### src/rtl/rv_pipe_pkg.sv
// Shared types for the RV32I pipeline boundaries: EX->MEM control and payload structs.
// Optional 2-deep buffering in ex_mem_pipe_stage is enabled by defining EX_MEM_SKID_EN.
package rv_pipe_pkg;

  localparam int XLEN_D      = 32;
  localparam int REG_AW_D    = 5;
  localparam int RES_SRC_W_D = 2;

  typedef struct packed {
    logic                   reg_write;
    logic                   mem_write;
    logic [RES_SRC_W_D-1:0] result_src;
  } ex_mem_ctrl_t;

  typedef struct packed {
    ex_mem_ctrl_t        ctrl;
    logic [XLEN_D-1:0]   alu;
    logic [XLEN_D-1:0]   wdata;
    logic [XLEN_D-1:0]   pc4;
    logic [REG_AW_D-1:0] rd;
  } ex_mem_pay_t;

  localparam ex_mem_ctrl_t EX_MEM_CTRL_NOP = '0;
  localparam int EX_MEM_PAY_W = $bits(ex_mem_pay_t);

endpackage

### src/rtl/ex_mem_pipe_stage_if.sv
// EX->MEM boundary bundle. slave = the pipeline stage, master = the EX/MEM environment.
// Handshake: a transfer happens on a rising clk edge where valid and ready are both high;
// valid never depends on ready, and a stalled output (valid && !ready) keeps its payload stable.
interface ex_mem_pipe_stage_if #(
  parameter int XLEN      = 32,
  parameter int REG_AW    = 5,
  parameter int RES_SRC_W = 2,
  parameter int CNT_W     = 16
);
  logic                 flush;
  logic                 in_valid;
  logic                 in_ready;
  logic                 RegWriteE;
  logic                 MemWriteE;
  logic [RES_SRC_W-1:0] ResultSrcE;
  logic [XLEN-1:0]      ALUResult;
  logic [XLEN-1:0]      RD2E;
  logic [XLEN-1:0]      PCPlus4E;
  logic [REG_AW-1:0]    RdE;
  logic                 out_valid;
  logic                 out_ready;
  logic                 RegWriteM;
  logic                 MemWriteM;
  logic [RES_SRC_W-1:0] ResultSrcM;
  logic [XLEN-1:0]      ALUResultM;
  logic [XLEN-1:0]      WriteDataM;
  logic [XLEN-1:0]      PCPlus4M;
  logic [REG_AW-1:0]    RdM;
  logic [CNT_W-1:0]     stall_cnt;

  modport master (
    output flush, in_valid, RegWriteE, MemWriteE, ResultSrcE, ALUResult, RD2E, PCPlus4E, RdE,
           out_ready,
    input  in_ready, out_valid, RegWriteM, MemWriteM, ResultSrcM, ALUResultM, WriteDataM,
           PCPlus4M, RdM, stall_cnt
  );

  modport slave (
    input  flush, in_valid, RegWriteE, MemWriteE, ResultSrcE, ALUResult, RD2E, PCPlus4E, RdE,
           out_ready,
    output in_ready, out_valid, RegWriteM, MemWriteM, ResultSrcM, ALUResultM, WriteDataM,
           PCPlus4M, RdM, stall_cnt
  );

endinterface

### src/rtl/pipe_skid_buf.sv
// Generic one-entry payload holder with valid flag; clr empties it, load fills it, take drains it.
module pipe_skid_buf #(
  parameter int W = 8
) (
  input  logic         clk,
  input  logic         rst,
  input  logic         clr,
  input  logic         load,
  input  logic         take,
  input  logic [W-1:0] din,
  output logic         valid,
  output logic [W-1:0] dout
);

  always_ff @(posedge clk) begin
    if (rst) begin
      valid <= 1'b0;
      dout  <= '0;
    end else if (clr) begin
      valid <= 1'b0;
    end else if (load) begin
      valid <= 1'b1;
      dout  <= din;
    end else if (take) begin
      valid <= 1'b0;
    end
  end

endmodule

### src/rtl/ex_mem_pipe_stage.sv
// EX->MEM pipeline register with valid/ready flow control, flush and a saturating stall counter.
// Define EX_MEM_SKID_EN for a registered in_ready backed by a one-entry skid buffer.
module ex_mem_pipe_stage
  import rv_pipe_pkg::*;
#(
  parameter int XLEN      = XLEN_D,
  parameter int REG_AW    = REG_AW_D,
  parameter int RES_SRC_W = RES_SRC_W_D,
  parameter int CNT_W     = 16
) (
  input logic                clk,
  input logic                rst,
  ex_mem_pipe_stage_if.slave bus
);

  ex_mem_pay_t      in_pay;
  ex_mem_pay_t      main_q;
  ex_mem_pay_t      main_d;
  logic             out_valid_q;
  logic             in_ready_int;
  logic             in_fire;
  logic             out_fire;
  logic             stall;
  logic             main_load;
  logic             main_refill;
  logic [CNT_W-1:0] cnt_q;

  always_comb begin
    in_pay                 = '0;
    in_pay.ctrl.reg_write  = bus.RegWriteE;
    in_pay.ctrl.mem_write  = bus.MemWriteE;
    in_pay.ctrl.result_src = bus.ResultSrcE[RES_SRC_W-1:0];
    in_pay.alu             = bus.ALUResult[XLEN-1:0];
    in_pay.wdata           = bus.RD2E[XLEN-1:0];
    in_pay.pc4             = bus.PCPlus4E[XLEN-1:0];
    in_pay.rd              = bus.RdE[REG_AW-1:0];
  end

  assign in_fire  = bus.in_valid && in_ready_int;
  assign out_fire = out_valid_q && bus.out_ready;
  assign stall    = out_valid_q && !bus.out_ready;

`ifdef EX_MEM_SKID_EN
  logic                    skid_valid;
  logic                    skid_load;
  logic [EX_MEM_PAY_W-1:0] skid_dout;

  // in_ready comes straight from a flop, so out_ready never reaches it combinationally.
  assign in_ready_int = !skid_valid;
  assign skid_load    = in_fire && out_valid_q && !bus.out_ready;
  assign main_refill  = out_fire && skid_valid;
  assign main_load    = in_fire && (!out_valid_q || out_fire);
  assign main_d       = main_refill ? ex_mem_pay_t'(skid_dout) : in_pay;

  pipe_skid_buf #(
    .W(EX_MEM_PAY_W)
  ) u_skid (
    .clk  (clk),
    .rst  (rst),
    .clr  (bus.flush),
    .load (skid_load),
    .take (main_refill),
    .din  (in_pay),
    .valid(skid_valid),
    .dout (skid_dout)
  );
`else
  assign in_ready_int = bus.out_ready || !out_valid_q;
  assign main_refill  = 1'b0;
  assign main_load    = in_fire;
  assign main_d       = in_pay;
`endif

  always_ff @(posedge clk) begin
    if (rst) begin
      out_valid_q <= 1'b0;
      main_q      <= '0;
    end else if (bus.flush) begin
      // Dropping the control bits keeps a flushed slot inert even if valid were misread.
      out_valid_q <= 1'b0;
      main_q.ctrl <= EX_MEM_CTRL_NOP;
    end else if (main_refill || main_load) begin
      out_valid_q <= 1'b1;
      main_q      <= main_d;
    end else if (out_fire) begin
      out_valid_q <= 1'b0;
    end
  end

  always_ff @(posedge clk) begin
    if (rst) begin
      cnt_q <= '0;
    end else if (stall && !(&cnt_q)) begin
      cnt_q <= cnt_q + CNT_W'(1);
    end
  end

  assign bus.in_ready   = in_ready_int;
  assign bus.out_valid  = out_valid_q;
  assign bus.RegWriteM  = main_q.ctrl.reg_write && out_valid_q;
  assign bus.MemWriteM  = main_q.ctrl.mem_write && out_valid_q;
  assign bus.ResultSrcM = main_q.ctrl.result_src[RES_SRC_W-1:0];
  assign bus.ALUResultM = main_q.alu[XLEN-1:0];
  assign bus.WriteDataM = main_q.wdata[XLEN-1:0];
  assign bus.PCPlus4M   = main_q.pc4[XLEN-1:0];
  assign bus.RdM        = main_q.rd[REG_AW-1:0];
  assign bus.stall_cnt  = cnt_q;

endmodule

### src/flat_wrapper.sv
// flat-port wrapper written by rule: the top's interface ports become plain ports
module ex_mem_pipe_stage_flat import rv_pipe_pkg::*;
#(
  parameter int XLEN      = XLEN_D,
  parameter int REG_AW    = REG_AW_D,
  parameter int RES_SRC_W = RES_SRC_W_D,
  parameter int CNT_W     = 16
)
  (clk, rst, bus_flush, bus_in_valid, bus_RegWriteE, bus_MemWriteE, bus_ResultSrcE, bus_ALUResult, bus_RD2E, bus_PCPlus4E, bus_RdE, bus_out_ready, bus_in_ready, bus_out_valid, bus_RegWriteM, bus_MemWriteM, bus_ResultSrcM, bus_ALUResultM, bus_WriteDataM, bus_PCPlus4M, bus_RdM, bus_stall_cnt);
  ex_mem_pipe_stage_if #(.XLEN(XLEN), .REG_AW(REG_AW), .RES_SRC_W(RES_SRC_W), .CNT_W(CNT_W)) bus_i ();
  input logic clk;
  input logic rst;
  input wire logic [$bits(bus_i.flush)-1:0] bus_flush;
  input wire logic [$bits(bus_i.in_valid)-1:0] bus_in_valid;
  input wire logic [$bits(bus_i.RegWriteE)-1:0] bus_RegWriteE;
  input wire logic [$bits(bus_i.MemWriteE)-1:0] bus_MemWriteE;
  input wire logic [$bits(bus_i.ResultSrcE)-1:0] bus_ResultSrcE;
  input wire logic [$bits(bus_i.ALUResult)-1:0] bus_ALUResult;
  input wire logic [$bits(bus_i.RD2E)-1:0] bus_RD2E;
  input wire logic [$bits(bus_i.PCPlus4E)-1:0] bus_PCPlus4E;
  input wire logic [$bits(bus_i.RdE)-1:0] bus_RdE;
  input wire logic [$bits(bus_i.out_ready)-1:0] bus_out_ready;
  output wire logic [$bits(bus_i.in_ready)-1:0] bus_in_ready;
  output wire logic [$bits(bus_i.out_valid)-1:0] bus_out_valid;
  output wire logic [$bits(bus_i.RegWriteM)-1:0] bus_RegWriteM;
  output wire logic [$bits(bus_i.MemWriteM)-1:0] bus_MemWriteM;
  output wire logic [$bits(bus_i.ResultSrcM)-1:0] bus_ResultSrcM;
  output wire logic [$bits(bus_i.ALUResultM)-1:0] bus_ALUResultM;
  output wire logic [$bits(bus_i.WriteDataM)-1:0] bus_WriteDataM;
  output wire logic [$bits(bus_i.PCPlus4M)-1:0] bus_PCPlus4M;
  output wire logic [$bits(bus_i.RdM)-1:0] bus_RdM;
  output wire logic [$bits(bus_i.stall_cnt)-1:0] bus_stall_cnt;
  assign bus_i.flush = bus_flush;
  assign bus_i.in_valid = bus_in_valid;
  assign bus_i.RegWriteE = bus_RegWriteE;
  assign bus_i.MemWriteE = bus_MemWriteE;
  assign bus_i.ResultSrcE = bus_ResultSrcE;
  assign bus_i.ALUResult = bus_ALUResult;
  assign bus_i.RD2E = bus_RD2E;
  assign bus_i.PCPlus4E = bus_PCPlus4E;
  assign bus_i.RdE = bus_RdE;
  assign bus_i.out_ready = bus_out_ready;
  assign bus_in_ready = bus_i.in_ready;
  assign bus_out_valid = bus_i.out_valid;
  assign bus_RegWriteM = bus_i.RegWriteM;
  assign bus_MemWriteM = bus_i.MemWriteM;
  assign bus_ResultSrcM = bus_i.ResultSrcM;
  assign bus_ALUResultM = bus_i.ALUResultM;
  assign bus_WriteDataM = bus_i.WriteDataM;
  assign bus_PCPlus4M = bus_i.PCPlus4M;
  assign bus_RdM = bus_i.RdM;
  assign bus_stall_cnt = bus_i.stall_cnt;
  ex_mem_pipe_stage #(.XLEN(XLEN), .REG_AW(REG_AW), .RES_SRC_W(RES_SRC_W), .CNT_W(CNT_W)) u_core (.clk(clk), .rst(rst), .bus(bus_i));
endmodule
### config.mk
export PLATFORM = ihp-sg13g2
export DESIGN_NAME = ex_mem_pipe_stage_flat
export DESIGN_NICKNAME = d
export VERILOG_FILES = /design/src/rtl/rv_pipe_pkg.sv /design/src/rtl/ex_mem_pipe_stage_if.sv /design/src/rtl/pipe_skid_buf.sv /design/src/rtl/ex_mem_pipe_stage.sv /design/src/flat_wrapper.sv
export SDC_FILE = /design/constraint.sdc
export NUM_CORES = 1
export LEC_CHECK = 0
export BUFFER_PORTS_ARGS = -buffer_cell sg13g2_buf_2
export CAP_MARGIN = 10
export CORE_UTILIZATION = 43
export CTS_CLUSTER_DIAMETER = 60
export CTS_CLUSTER_SIZE = 6
export DETAILED_ROUTE_END_ITERATION = 7
export HOLD_SLACK_MARGIN = 0.03
export PLACE_DENSITY = 0.74
export SYNTH_ARGS = -nofsm -noshare
export SYNTH_HDL_FRONTEND = slang
export SYNTH_SLANG_ARGS = --single-unit
### constraint.sdc
create_clock -name clk -period 1.4 [get_ports clk]
set_clock_uncertainty 0.1 [all_clocks]
set_input_delay 0 -clock clk [delete_from_list [all_inputs] [get_ports clk]]
set_output_delay 0 -clock clk [all_outputs]
set_load 0.01 [all_outputs]
---- Word level (Yosys, flattened, before mapping) ----
Cells that the tools add are included.
W data, S select, Z words.
word-level totals
  register bits ........................... 122
  bits of input ports ..................... 110
  word-level logic and storage cells ...... 27
operators by class
  add/subtract/negate cells ............... 1
  multiplexer cells ....................... 2
  bitwise operators ....................... 1
  reduce and logical (&&, ||, !) cells .... 14
operators by type and width
  cell                     number
  $add A16 B1 Y16 const B  1
  $reduce_and A16 Y1       1
  $logic_and A1 B1 Y1      6
  $logic_not A1 Y1         3
  $mux W1                  2
  $reduce_and A2 Y1        1
  $reduce_bool A2 Y1       1
  $reduce_or A2 Y1         1
  $logic_or A1 B1 Y1       1
  $not A1 Y1               1

---- Depth between registers and ports, before layout ----
Gate-level depths: netlist of run 1.
  word-level depth ........................ 4
  gate-level depth with buffers ........... 9
  depth with buffers taken out ............ 5

---- Worst setup path before layout of run 1 ----
Ideal clock, no wire load.
  path kind ............................... reg2reg
  start ................................... register u_core.out_valid_q (netlist: u_core.bus.out_valid)
  end ..................................... register u_core.cnt_q[10] (netlist: u_core.bus.stall_cnt[10])
  data arrival time ....................... 1.042 ns
  setup slack ............................. 0.136 ns
  stages on the path, launching flop included .. 8
  buffers on the path ..................... 2
  period minus slack after synthesis ...... 1.264 ns
  cell sequence ........................... dfrbpq_1 > nor2b_2 > buf_8 > inv_8 > or4_1 > buf_4 > nor4_2 > mux2_1
on the way
  word-level cells in the longest chain between the ends .. 2
RTL lines
  what                    line                     source
  from (decl)             ex_mem_pipe_stage.sv:19  logic out_valid_q;
  from (signal assigned)  ex_mem_pipe_stage.sv:76  out_valid_q <= 1'b0;
  from (signal assigned)  ex_mem_pipe_stage.sv:80  out_valid_q <= 1'b0;
  from (signal assigned)  ex_mem_pipe_stage.sv:83  out_valid_q <= 1'b1;
  $logic_and A1 B1 Y1     ex_mem_pipe_stage.sv:41  assign stall = out_valid_q && !bus.out_ready;
  $logic_and A1 B1 Y1     ex_mem_pipe_stage.sv:93  end else if (stall && !(&cnt_q)) begin
  to (signal assigned)    ex_mem_pipe_stage.sv:94  cnt_q <= cnt_q + CNT_W'(1);
  to (decl)               ex_mem_pipe_stage.sv:26  logic [CNT_W-1:0] cnt_q;
Every way passes these cells.
A chain may end at the register's enable or synchronous reset.

---- Worst setup path in the final report of run 1 ----
  start ................................... register u_core.out_valid_q (netlist: u_core.bus.out_valid)
  end ..................................... register u_core.main_q (netlist bit u_core.bus.WriteDataM[2])
on the way
  word-level cells in the longest chain between the ends .. 4
RTL lines
  what                                line                     source
  $logic_not A1 Y1                    ex_mem_pipe_stage.sv:68  assign in_ready_int = bus.out_ready || !out_valid_q;
  $logic_or A1 B1 Y1                  ex_mem_pipe_stage.sv:68
  $logic_and A1 B1 Y1                 ex_mem_pipe_stage.sv:39  assign in_fire = bus.in_valid && in_ready_int;
  $reduce_and A2 Y1 (no source line)  n/a
  to (signal assigned)                ex_mem_pipe_stage.sv:84  main_q <= main_d;
  to (decl)                           ex_mem_pipe_stage.sv:17  ex_mem_pay_t main_q;
Every way passes these cells.

==> impl_results.md, run 1 <==
* Status: finished with violations
* Violated checks: fanout limit
* Vias in the first global route at 6,019
* Sink Count at 122
* Synth top cells by count: 204 x nand2_1, 128 x buf_1, 122 x dfrbpq_1, 115 x a21oi_1, 14 x buf_2
* Antenna-violating nets left at 0
* Clock power share at 45.4%
* Tap cells at 0
* Final setup fails at 0
* Crit path cell chain: nor2b_2, inv_8, nand3b_1, buf_4, buf_2, buf_2, nand2_1, a21oi_1
* Worst Path Max Fanout at 8
* Diodes inserted at 0
* Post-synthesis sequential area ratio at 57.0%
* Ratio of cells with drive above 1 in the final layout at 28.1%
* Main area contributors after synthesis: dfrbpq_1 57%, nand2_1 14%, a21oi_1 9.9%
* Final Slew Violations at 0
* CP Launch Type: flip-flop
* Rel. slew slack at 90.5%
* Share of Yosys cell area claimed by the top area cell type at 57.0%
* Final RePlAce weighted congestion at 0.539
* Yosys cell types at 31
* H-Tree Depth at 5
* CP max stage delay at 0.19 ns
* Max-fanout violation count at 1
* PD cells at roughly 630 nW/um2
* Drt total wl at slightly below 30 mm
* Critical path arrival at ~1.5 ns
* Most common cell in the synthesized netlist: nand2_1
* Die height at 191 um
* #FFs+latches synth at 122
* Nets at approximately 1,200
* Leakage at 597 nW
* Avg Inst Size Synth at 15.7 um2
* Min Hold Slack at just over 0.08 ns
* Worst setup margin at 0.0590 ns
* RSZ-0062 raised after global routing: false
* Global route total overflow at 0
* Wire per inst at 25.8 um
* Max-Cap Viols at 0
* Initial Utilization at 44.6%
* Cell taking the most area after synthesis: dfrbpq_1
* Setup WS pre-CTS at -0.117 ns
* I/O Pins at 233
* Number of vias in the routed layout at 5,813
* Crit path time final at 1.34 ns
* Most used cell, CP: buf_2
* Non-filler cells in the finished layout at roughly 1,100
* Die area at 36,600 um2
* CTS tree: done
* Sw Pwr at ~1.8 mW
* Design area at roughly 17,000 um2
* Clock Tree Buf Depth at 3
* GRT Overall Usage at 10.6%
* Drt via density at 5.16
* Dominant synthesized flop cell: dfrbpq_1
* Switching part of the total power at between 10% and 20%
* Share of power burned in combinational logic at 7.4%
* Setup crit end kind: flip-flop
* FMAX at 0.746 GHz
* Initial DRC count at 324
* First drt pass iteration count at 4
* Cell-internal power at 8.70 mW
* Critical path type: flip-flop to flip-flop
* Horiz. Die Dim at roughly 190 um
* Row count at 40
* Total CTS buffers at 49
* Slew @ Worst Pin at 0.238 ns
* Sequential share of power at 47.2%
* Post-DP HPWL at about 19 mm
* Clk root buf: buf_8
* Slowest cell on crit path: nor2b_2
* Max VDD drop at around 0.0046 V
* Req. time, crit path at 1.52 ns
* Reg clk slew, reported paths at roughly 0.020 ns
* Fin crit share at between 90 and 100%
* First-pass GRT wire length at 43.2 mm
* Initial antenna violation count at 0
* Hold crit path type: input port to flip-flop
* Final Hold Vio Count at 0
* Port Buffers at 232
* Post-synthesis cell count at 669
* # DRC at 0
* Core area at about 24,000 um2
* Worst-Skew Late Latency at 0.36 ns
* Placement Cell Area at around 13,000 um2
* Largest net degree at the start of global routing at 17
* Yosys warnings at 1
* Layout area overhead at 57.4%
* Placed cells at 955
* Cell area after synthesis at between 10,000 and 15,000 um2
-- path summary, 6_finish.rpt --
path / slack [ns] / endpoint / from / cells after the start
hold / removal: 0.08 / u_core.bus.PCPlus4M[22]$_SDFFE_PP0P_ / bus_PCPlus4E[22] / 4
setup / recovery: 0.06 / u_core.bus.WriteDataM[2]$_SDFFE_PP0P_ / u_core.bus.out_valid$_SDFFE_PP0P_ / 8
hold reg to reg: 0.19 / u_core.bus.PCPlus4M[9]$_SDFFE_PP0P_ / u_core.bus.PCPlus4M[9]$_SDFFE_PP0P_ / 2
setup reg to reg: 0.06 / u_core.bus.WriteDataM[2]$_SDFFE_PP0P_ / u_core.bus.out_valid$_SDFFE_PP0P_ / 8
-- flip-flops by register name, summed over array words and instances (netlist names) --
register               flops
u_core.bus.ALUResultM     32
u_core.bus.PCPlus4M       32
u_core.bus.WriteDataM     32
u_core.bus.stall_cnt      16
u_core.bus.RdM             5
u_core.bus.ResultSrcM      2
u_core.main_q              2
u_core.bus.out_valid       1
-- area by class of cell --
class	count	area, um2
Clock buffer	49	1500
Clock inverter	6	32.7
Fill cell	1011	7000
Inverter	12	78.0
Multi-Input combinational cell	389	3340
Sequential cell	122	5980
Tie cell	122	885
Timing Repair Buffer	427	4700
-- placed cells by master, fill, tap and decap left out, drive strengths merged --
cell / instances
a221oi: 1
o21ai: 5
mux2: 9
nor2: 12
or4: 1
nand3: 3
a21oi: 115
nor4: 4
dfrbpq: 122
or3: 2
tiehi: 122
nor2b: 4
nand4: 3
or2: 1
buf: 365
nor3: 12
and3: 1
and4: 1
dlygate4sd3: 111
nand3b: 1
inv: 18
a21o: 1
and2: 7
nand2: 206
-- per-layer routing --
metal   part of all wire, %  GRT usage, %  wire (um)
Metal2                   55          27.7      16000
Metal3                   40          14.9      11500
Metal4                  5.6          1.23       1630
Metal5                    0             0          0
-- worst max-delay path: cells and delay by family, from the launching register on --
family | cells | cell delay (ns)
AND/OR/NAND/NOR | 3 | 0.37
buffers and inverters | 4 | 0.43
flip-flops | 1 | 0.18
AO/OA/AOI/OAI | 1 | 0.13
-- what timing repair did --
| action | CTS | global route |
|---|---|---|
| endpoints found under the setup margin | 75 | 28 |
| pin swaps | 0 | 1 |
| hold buffers | 115 | 0 |
| gates resized for setup | 0 | 11 |
| cloned | 0 | 0 |
| setup buffers | 2 | 4 |
| hold endpoints to repair | 116 | 0 |
-- kinds of logic after synthesis --
kind of cell,after synthesis,share of synthesized area (%)
and+or+nand+nor,258,19.5
DFF,122,57.0
muxes,9,1.56
buffers and inverters,157,11.3
other,1,0.0692
AOI/OAI and AO/OA,122,10.6
-- power by group through the flow --
stage               logic [mW]  registers [mW]  clock network (mW)
detailed placement       0.533            4.97                   0
floorplan                0.288            4.95                   0
global route             0.830            4.94                4.98
finish                   0.769            4.94                4.75
global placement         0.524            4.96                   0
CTS                      0.734            4.93                4.77
-- per-stage QoR --
stage / util (%) / TNS (ns) / total power, mW
after global routing: 70.2 / 0 / 10.8
after CTS: 70.1 / 0 / 10.4
after global placement: 55.5 / -3.11 / 5.49
after floorplan: - / 0 / 5.24
after detailed placement: 55.5 / -4.96 / 5.50
final: 70.2 / 0 / 10.5
(Power assumes the default switching activity.)
==> run 2: changes to the inputs <==
--- a/config.mk
+++ b/config.mk
@@ -7,12 +7,15 @@
 export LEC_CHECK = 0
 export BUFFER_PORTS_ARGS = -buffer_cell sg13g2_buf_2
 export CAP_MARGIN = 10
-export CORE_UTILIZATION = 43
+export CELL_PAD_IN_SITES_DETAIL_PLACEMENT = 1
+export CELL_PAD_IN_SITES_GLOBAL_PLACEMENT = 2
+export CORE_UTILIZATION = 31
 export CTS_CLUSTER_DIAMETER = 60
 export CTS_CLUSTER_SIZE = 6
 export DETAILED_ROUTE_END_ITERATION = 7
 export HOLD_SLACK_MARGIN = 0.03
-export PLACE_DENSITY = 0.74
+export PLACE_DENSITY = 0.84
+export SETUP_SLACK_MARGIN = 0.1
 export SYNTH_ARGS = -nofsm -noshare
 export SYNTH_HDL_FRONTEND = slang
 export SYNTH_SLANG_ARGS = --single-unit
==> run 2 against run 1 <==
Effect of this change: the run still ends with fanout limit unresolved; final cell count is 0.35% lower; global-route usage is 2.4 points lower; via count is 5.4% lower; utilization is 20 points lower; critical path type unchanged; largest power group unchanged.
==> impl_results.md, run 2 (synthesis gave the netlist of run 1 again) <==
* Status: finished with violations
* Violated checks: fanout limit
* Die area at 48,000 um2 (+31%)
* Ratio of cells with drive above 1 in the final layout at 29.4% (+1.3 points)
* Sw Pwr at 1.78 mW (+1.3%)
* Crit path cell chain: nor2b_2, inv_8, or4_1, buf_8, nor4_2, mux2_1
* CP max stage delay at 0.20 ns (about the same)
* Placed cells at 949 (-0.63%)
* Diodes inserted at 0 (unchanged)
* Commonest cells after routing, fill and taps aside: 253 x buf_2, 202 x nand2_1, 122 x tiehi, 121 x dfrbpq_1, 114 x a21oi_1
* Worst min-delay path startpoint: bus_ALUResult[4]
* Crit-path leading delay family: simple AND/OR/NAND/NOR gates
* Initial DRC count at 210 (-35%)
* Placement Cell Area at 13,000 um2 (about the same)
* Post-DP HPWL at 21.0 mm (+11%)
* Reg clk slew, reported paths at 0.02 ns (about the same)
* Final setup fails at 0 (unchanged)
* Slew @ Worst Pin at 0.219 ns (-0.0197 ns)
* RSZ-0062 raised after global routing: true
* Global route total overflow at 0 (unchanged)
* Worst setup margin at 0.137 ns (+0.0778 ns)
* Worst R2R End: u_core.bus.stall_cnt[10]$_SDFFE_PP0P_
* H-Tree Depth at 5 (unchanged)
* Wire per inst at 26.6 um (+3.1%)
* Sink Count at 122 (unchanged)
* Fin crit share at 90.2% (-5.6 points)
* First-pass GRT wire length at 44.7 mm (+3.5%)
* Layout fillers at 2,255 (+120%)
* Row count at 48 (+20%)
* Cells on worst reg2reg path at 6 (-2)
* Final core utilization at 49.8% (-20 points)
* Setup WS pre-CTS at 0.0820 ns (+0.199 ns)
* Max-fanout violation count at 1 (unchanged)
* Worst Path Max Fanout at 7 (-1)
* Nets at 1,229 (-0.32%)
* Setup crit end kind: flip-flop
* First drt pass iteration count at 4 (unchanged)
* Number of vias in the routed layout at 5,500 (-5.4%)
* PD cells at 633 nW/um2 (about the same)
* Critical path arrival at 1.40 ns (-0.06 ns)
* Metal4 wire len at 224 um (-86%)
* Port Buffers at 232 (unchanged)
* Overall Power at 10.5 mW (+0.29%)
* WL Metal2 at 16.8 mm (+5.5%)
* Antenna-violating nets left at 0 (unchanged)
* Total CTS buffers at 49 (unchanged)
* Min Hold Slack at 0.0789 ns (-0.00379 ns)
* Worst flop-to-flop path startpoint: u_core.bus.out_valid$_SDFFE_PP0P_
* Req. time, crit path at 1.54 ns (+0.02 ns)
* Rel. slew slack at 91.3% (+0.79 points)
* Commonest non-fill, non-tap cell in the layout: buf_2
* Hold crit path type: input port to flip-flop
* Slowest cell on crit path: or4_1
* Clock power share at 45.6% (+0.2 points)
* Stages on the worst setup path at 6 (-2)
* Core area at 33,300 um2 (+41%)
* FMAX at 0.792 GHz (+6.2%)
* Clock Tree Buf Depth at 3 (unchanged)
* Final Slew Violations at 0 (unchanged)
* Sequential share of power at 47.1% (about the same)
* Final Hold Vio Count at 0 (unchanged)
* I/O Pins at 233 (unchanged)
* TNS Setup at 0 ns (unchanged)
* Hold depth at 4 (unchanged)
* Initial antenna violation count at 0 (unchanged)
* Non-filler cells in the finished layout at 1,123 (-0.35%)
* Initial Utilization at 31.5% (-13 points)
* Die height at 219 um (+15%)
* Drt total wl at 29.9 mm (+2.7%)
* CTS tree: done
* Drt via density at 4.90 (-5.0%)
* Reg2Reg Setup Slack at 0.14 ns (+0.08 ns)
* Layout area overhead at 57.9%
* CP Launch Type: flip-flop
* Tap cells at 0 (unchanged)
* Share of power burned in combinational logic at 7.4% (about the same)
* Max VDD drop at 0.0107 V (+130%)
* Max-Cap Viols at 0 (unchanged)
* Switching part of the total power at 17.0% (+0.17 points)
* Vias in the first global route at 6,111 (+1.5%)
* GRT Overall Usage at 8.17% (-2.4 points)
* Buf/Inv on CP at 2 (-2)
* Largest net degree at the start of global routing at 17 (unchanged)
* Critical path type: flip-flop to flip-flop
* Worst-Skew Late Latency at 0.36 ns (about the same)
* Final RePlAce weighted congestion at 0.544 (+0.80%)
* WHS Endpoint: u_core.bus.ALUResultM[4]$_SDFFE_PP0P_
* Leakage at 1070 nW (+79%)
* Horiz. Die Dim at 219 um (+15%)
* Crit path time final at 1.26 ns (-0.0778 ns)
* Routed Metal3 length at 12.8 mm (+12%)
* Design area at 16,600 um2 (+0.35%)
* Cell-internal power at 8.71 mW (about the same)
* Clk root buf: buf_8
* # DRC at 0 (unchanged)
run 2: changes by cell type in the layout (fill, tap and decap cells not counted), moves of 2 or more:
cell           previous run  this run
buf_2                   246       253
buf_8                    39        44
a21oi_2                   3         1
dlygate4sd3_1           111       113
buf_1                    62        44
a21oi_1                 112       114
run 2: worst max path at each step:
| stage | slack, ns | from | endpoint |
|---|---|---|---|
| 5_1_grt | 0.06 | u_core.bus.stall_cnt[14]$_SDFFE_PP0P_ | u_core.bus.stall_cnt[1]$_SDFFE_PP0P_ |
| 4_1_cts | 0.1 | u_core.bus.out_valid$_SDFFE_PP0P_ | u_core.bus.ALUResultM[30]$_SDFFE_PP0P_ |
| 3_5_place_dp | 0.08 | u_core.bus.out_valid$_SDFFE_PP0P_ | u_core.bus.stall_cnt[10]$_SDFFE_PP0P_ |
| 3_3_place_gp | 0.11 | u_core.bus.out_valid$_SDFFE_PP0P_ | u_core.bus.stall_cnt[10]$_SDFFE_PP0P_ |
| 6_report | 0.14 | u_core.bus.out_valid$_SDFFE_PP0P_ | u_core.bus.stall_cnt[10]$_SDFFE_PP0P_ |
| 2_1_floorplan | 0.14 | u_core.bus.out_valid$_SDFFE_PP0P_ | u_core.bus.stall_cnt[10]$_SDFFE_PP0P_ |
run 2: worst min-delay path, delay by kind of cell:
family | cells | cell delay (ns)
buf+inv | 2 | 0.44
compound gates | 1 | 0.05
simple gates | 1 | 0.03
run 2: power groups by stage:
stage               clock network, mW  registers (mW)  logic [mW]
global placement                    0            4.96       0.544
finish                           4.78            4.93       0.772
floorplan                           0            4.95       0.288
detailed placement                  0            4.97       0.549
global route                     5.05            4.94       0.844
CTS                              4.84            4.93       0.745
run 2: layer usage:
layer | vias up | part of all wire (%) | global-route usage (%)
Metal3 | 33 | 43 | 12.7
Metal4 | 0 | 0.75 | 0.128
Metal5 | - | 0 | 0
Metal2 | 2517 | 56 | 20.7
Metal1 | 2950 | - | -
run 2: cell type report:
class                      instances  area (um2)  area share, %
tie                              122         885           5.34
timing repair buffer             423        4750           28.6
clock buffer                      49        1500           9.08
multi-input combinational        389        3350           20.2
sequential                       122        5980           36.1
clock inverter                     6        32.7          0.197
inverter                          12        78.0          0.471
run 2: what timing repair did:
action / CTS / global route
gates resized for setup: 2 / 22
pin swaps: 2 / 5
setup buffers: 0 / 6
setup endpoints to repair: 6 / 100
hold buffers: 110 / 3
hold endpoints to repair: 120 / 3
==> run 3: changes to the inputs <==
--- a/config.mk
+++ b/config.mk
@@ -9,12 +9,12 @@
 export CAP_MARGIN = 10
 export CELL_PAD_IN_SITES_DETAIL_PLACEMENT = 1
 export CELL_PAD_IN_SITES_GLOBAL_PLACEMENT = 2
-export CORE_UTILIZATION = 31
+export CORE_UTILIZATION = 30
 export CTS_CLUSTER_DIAMETER = 60
 export CTS_CLUSTER_SIZE = 6
 export DETAILED_ROUTE_END_ITERATION = 7
-export HOLD_SLACK_MARGIN = 0.03
-export PLACE_DENSITY = 0.84
+export MAX_ROUTING_LAYER = Metal4
+export PLACE_DENSITY = 0.82
 export SETUP_SLACK_MARGIN = 0.1
 export SYNTH_ARGS = -nofsm -noshare
 export SYNTH_HDL_FRONTEND = slang
==> run 3 against run 2 <==
Effect of this change: final area is essentially flat; critical path type unchanged; power is essentially flat; first-iteration DRC count shrank 17%; critical path depth grew 1; register-to-register slack is essentially flat; global-route usage grew 2.7 points; die area grew 2.8%; maximum frequency shrank 0.67%; the flow still finishes with violations (fanout limit); combinational power shrank 2%; via count is essentially flat.
==> impl_results.md, run 3 (synthesis gave the netlist of run 1 again) <==
* Antenna-violating nets left at 0 (unchanged)
* # DRC at 0 (unchanged)
* Nets at 1,240 (+0.90%)
* Clock Tree Buf Depth at 3 (unchanged)
* Sink Count at 122 (unchanged)
* CTS tree: done
* Metal4 wire len at 358 um (+60%)
* Routed Metal3 length at 12.5 mm (-2.6%)
* Vias in the first global route at 6,189 (+1.3%)
* Commonest non-fill, non-tap cell in the layout: buf_2
* Global route total overflow at 0 (unchanged)
* Slew @ Worst Pin at 0.221 ns (+0.00232 ns)
* Post-DP HPWL at 21.3 mm (+1.1%)
* Placed cells at 962 (+1.4%)
* Final Slew Violations at 0 (unchanged)
* Slowest cell on crit path: nand2_1
* Final core utilization at 47.9% (-1.9 points)
* Initial antenna violation count at 0 (unchanged)
* Clk root buf: buf_8
* Largest net degree at the start of global routing at 17 (unchanged)
* Req. time, crit path at 1.54 ns (about the same)
* Top layer reached by signal wires: Metal4
* FMAX at 0.786 GHz (-0.67%)
* First drt pass iteration count at 4 (unchanged)
* Max VDD drop at 0.0110 V (+3.3%)
* Min Hold Slack at 0.0798 ns (+0.000881 ns)
* CP max stage delay at 0.20 ns (about the same)
* Critical path arrival at 1.42 ns (+0.02 ns)
* Drt via density at 4.85 (-0.95%)
* Die area at 49,300 um2 (+2.8%)
* Initial Utilization at 30.3% (-1.2 points)
* Final RePlAce weighted congestion at 0.656 (+21%)
* Most used cell, CP: buf_1
* Status: finished with violations
* Max-fanout violation count at 1 (unchanged)
* Worst Path Max Fanout at 5 (-2)
* Worst-Skew Late Latency at 0.36 ns (about the same)
* Leakage at 1150 nW (+7.4%)
* Critical path type: flip-flop to flip-flop
* Layout fillers at 2,377 (+5.4%)
* Commonest cells after routing, fill and taps aside: 252 x buf_2, 204 x nand2_1, 122 x dfrbpq_1, 122 x tiehi, 115 x a21oi_1
* WL Metal2 at 16.5 mm (-2.0%)
* Die height at 222 um (+1.4%)
* Fin crit share at 90.8% (+0.61 points)
* Final Hold Vio Count at 0 (unchanged)
* Crit-path leading delay family: simple AND/OR/NAND/NOR gates
* Ratio of cells with drive above 1 in the final layout at 28.6% (-0.81 points)
* Port Buffers at 232 (unchanged)
* Crit path time final at 1.27 ns (+0.00851 ns)
* Violated checks: fanout limit
* Number of vias in the routed layout at 5,501 (+0.018%)
* RSZ-0062 raised after global routing: true
* Non-filler cells in the finished layout at 1,134 (+0.98%)
* Crit path cell chain: nor2b_2, inv_8, buf_1, buf_1, nand2_1, mux2_1, and2_1
* PD cells at 633 nW/um2 (about the same)
* Layout area overhead at 57.9% (about the same)
* Horiz. Die Dim at 222 um (+1.4%)
* First-pass GRT wire length at 44.4 mm (-0.74%)
* Core area at 34,600 um2 (+4.0%)
* H-Tree Depth at 5 (unchanged)
* Setup crit end kind: flip-flop
* Tap cells at 0 (unchanged)
* CP Launch Type: flip-flop
* Diodes inserted at 0 (unchanged)
* Max-Cap Viols at 0 (unchanged)
* TNS Setup at 0 ns (unchanged)
* Final setup fails at 0 (unchanged)
* I/O Pins at 233 (unchanged)
* Drt total wl at 29.4 mm (-1.8%)
* Hold crit path type: input port to flip-flop
* GRT Overall Usage at 10.9% (+2.7 points)
* Rel. slew slack at 91.2% (-0.093 points)
* Reg clk slew, reported paths at 0.03 ns (about the same)
* Row count at 49 (+2.1%)
* Buf/Inv on CP at 3 (+1)
* Wire per inst at 25.9 um (-2.8%)
* Total CTS buffers at 49 (unchanged)
* Initial DRC count at 175 (-17%)
-- run 3: layer usage --
layer | vias up | track usage, %
Metal1 | 2977 | -
Metal2 | 2472 | 20.1
Metal3 | 52 | 12.2
Metal4 | 0 | 0
Metal5 | - | -
-- run 3: worst min-delay path, stage by stage --
cell,delay [ns]
dlygate4sd3_1,0.36
buf_2,0.07
nand2_1,0.03
a21oi_1,0.05
-- run 3: layout make-up --
cell class	instances	area, um2	area share (%)
Clock buffer	49	1500	9.08
Clock inverter	6	32.7	0.197
Inverter	12	78.0	0.471
Multi-Input combinational cell	389	3330	20.1
Sequential cell	122	5980	36.1
Tie cell	122	885	5.34
Timing Repair Buffer	434	4760	28.7
-- run 3: repair_timing --
action                                  in CTS  in global routing
hold endpoints to repair                   117                  0
endpoints found under the setup margin       0                 69
hold buffers                               110                  0
setup buffers                                0                  7
resized for setup                            0                 23
-- run 3: path summary, 6_finish.rpt --
| path | from | end | slack, ns | cells after the start |
|---|---|---|---|---|
| setup / recovery | u_core.bus.out_valid$_SDFFE_PP0P_ | u_core.bus.ResultSrcM[0]$_SDFFE_PP0P_ | 0.13 | 7 |
| hold / removal | bus_ALUResult[1] | u_core.bus.ALUResultM[1]$_SDFFE_PP0P_ | 0.08 | 4 |
| hold reg to reg | u_core.bus.ALUResultM[31]$_SDFFE_PP0P_ | u_core.bus.ALUResultM[31]$_SDFFE_PP0P_ | 0.19 | 2 |
| setup reg to reg | u_core.bus.out_valid$_SDFFE_PP0P_ | u_core.bus.ResultSrcM[0]$_SDFFE_PP0P_ | 0.13 | 7 |
-- run 3: power by group --
| part | switching (mW) | internal (mW) |
|---|---|---|
| Sequential | 0.0415 | 4.89 |
| Clock | 1.40 | 3.39 |
| Combinational | 0.345 | 0.416 |
-- run 3: metrics by stage --
| step | cell area [um2] | total power, mW | setup WS, ns |
|---|---|---|---|
| after floorplan | 11400 | 5.24 | 0.136 |
| after global placement | 13100 | 5.51 | 0.136 |
| after detailed placement | 13100 | 5.52 | 0.121 |
| after CTS | 16400 | 10.5 | 0.113 |
| after global routing | 16600 | 10.8 | 0.0538 |
| final | 16600 | 10.5 | 0.128 |
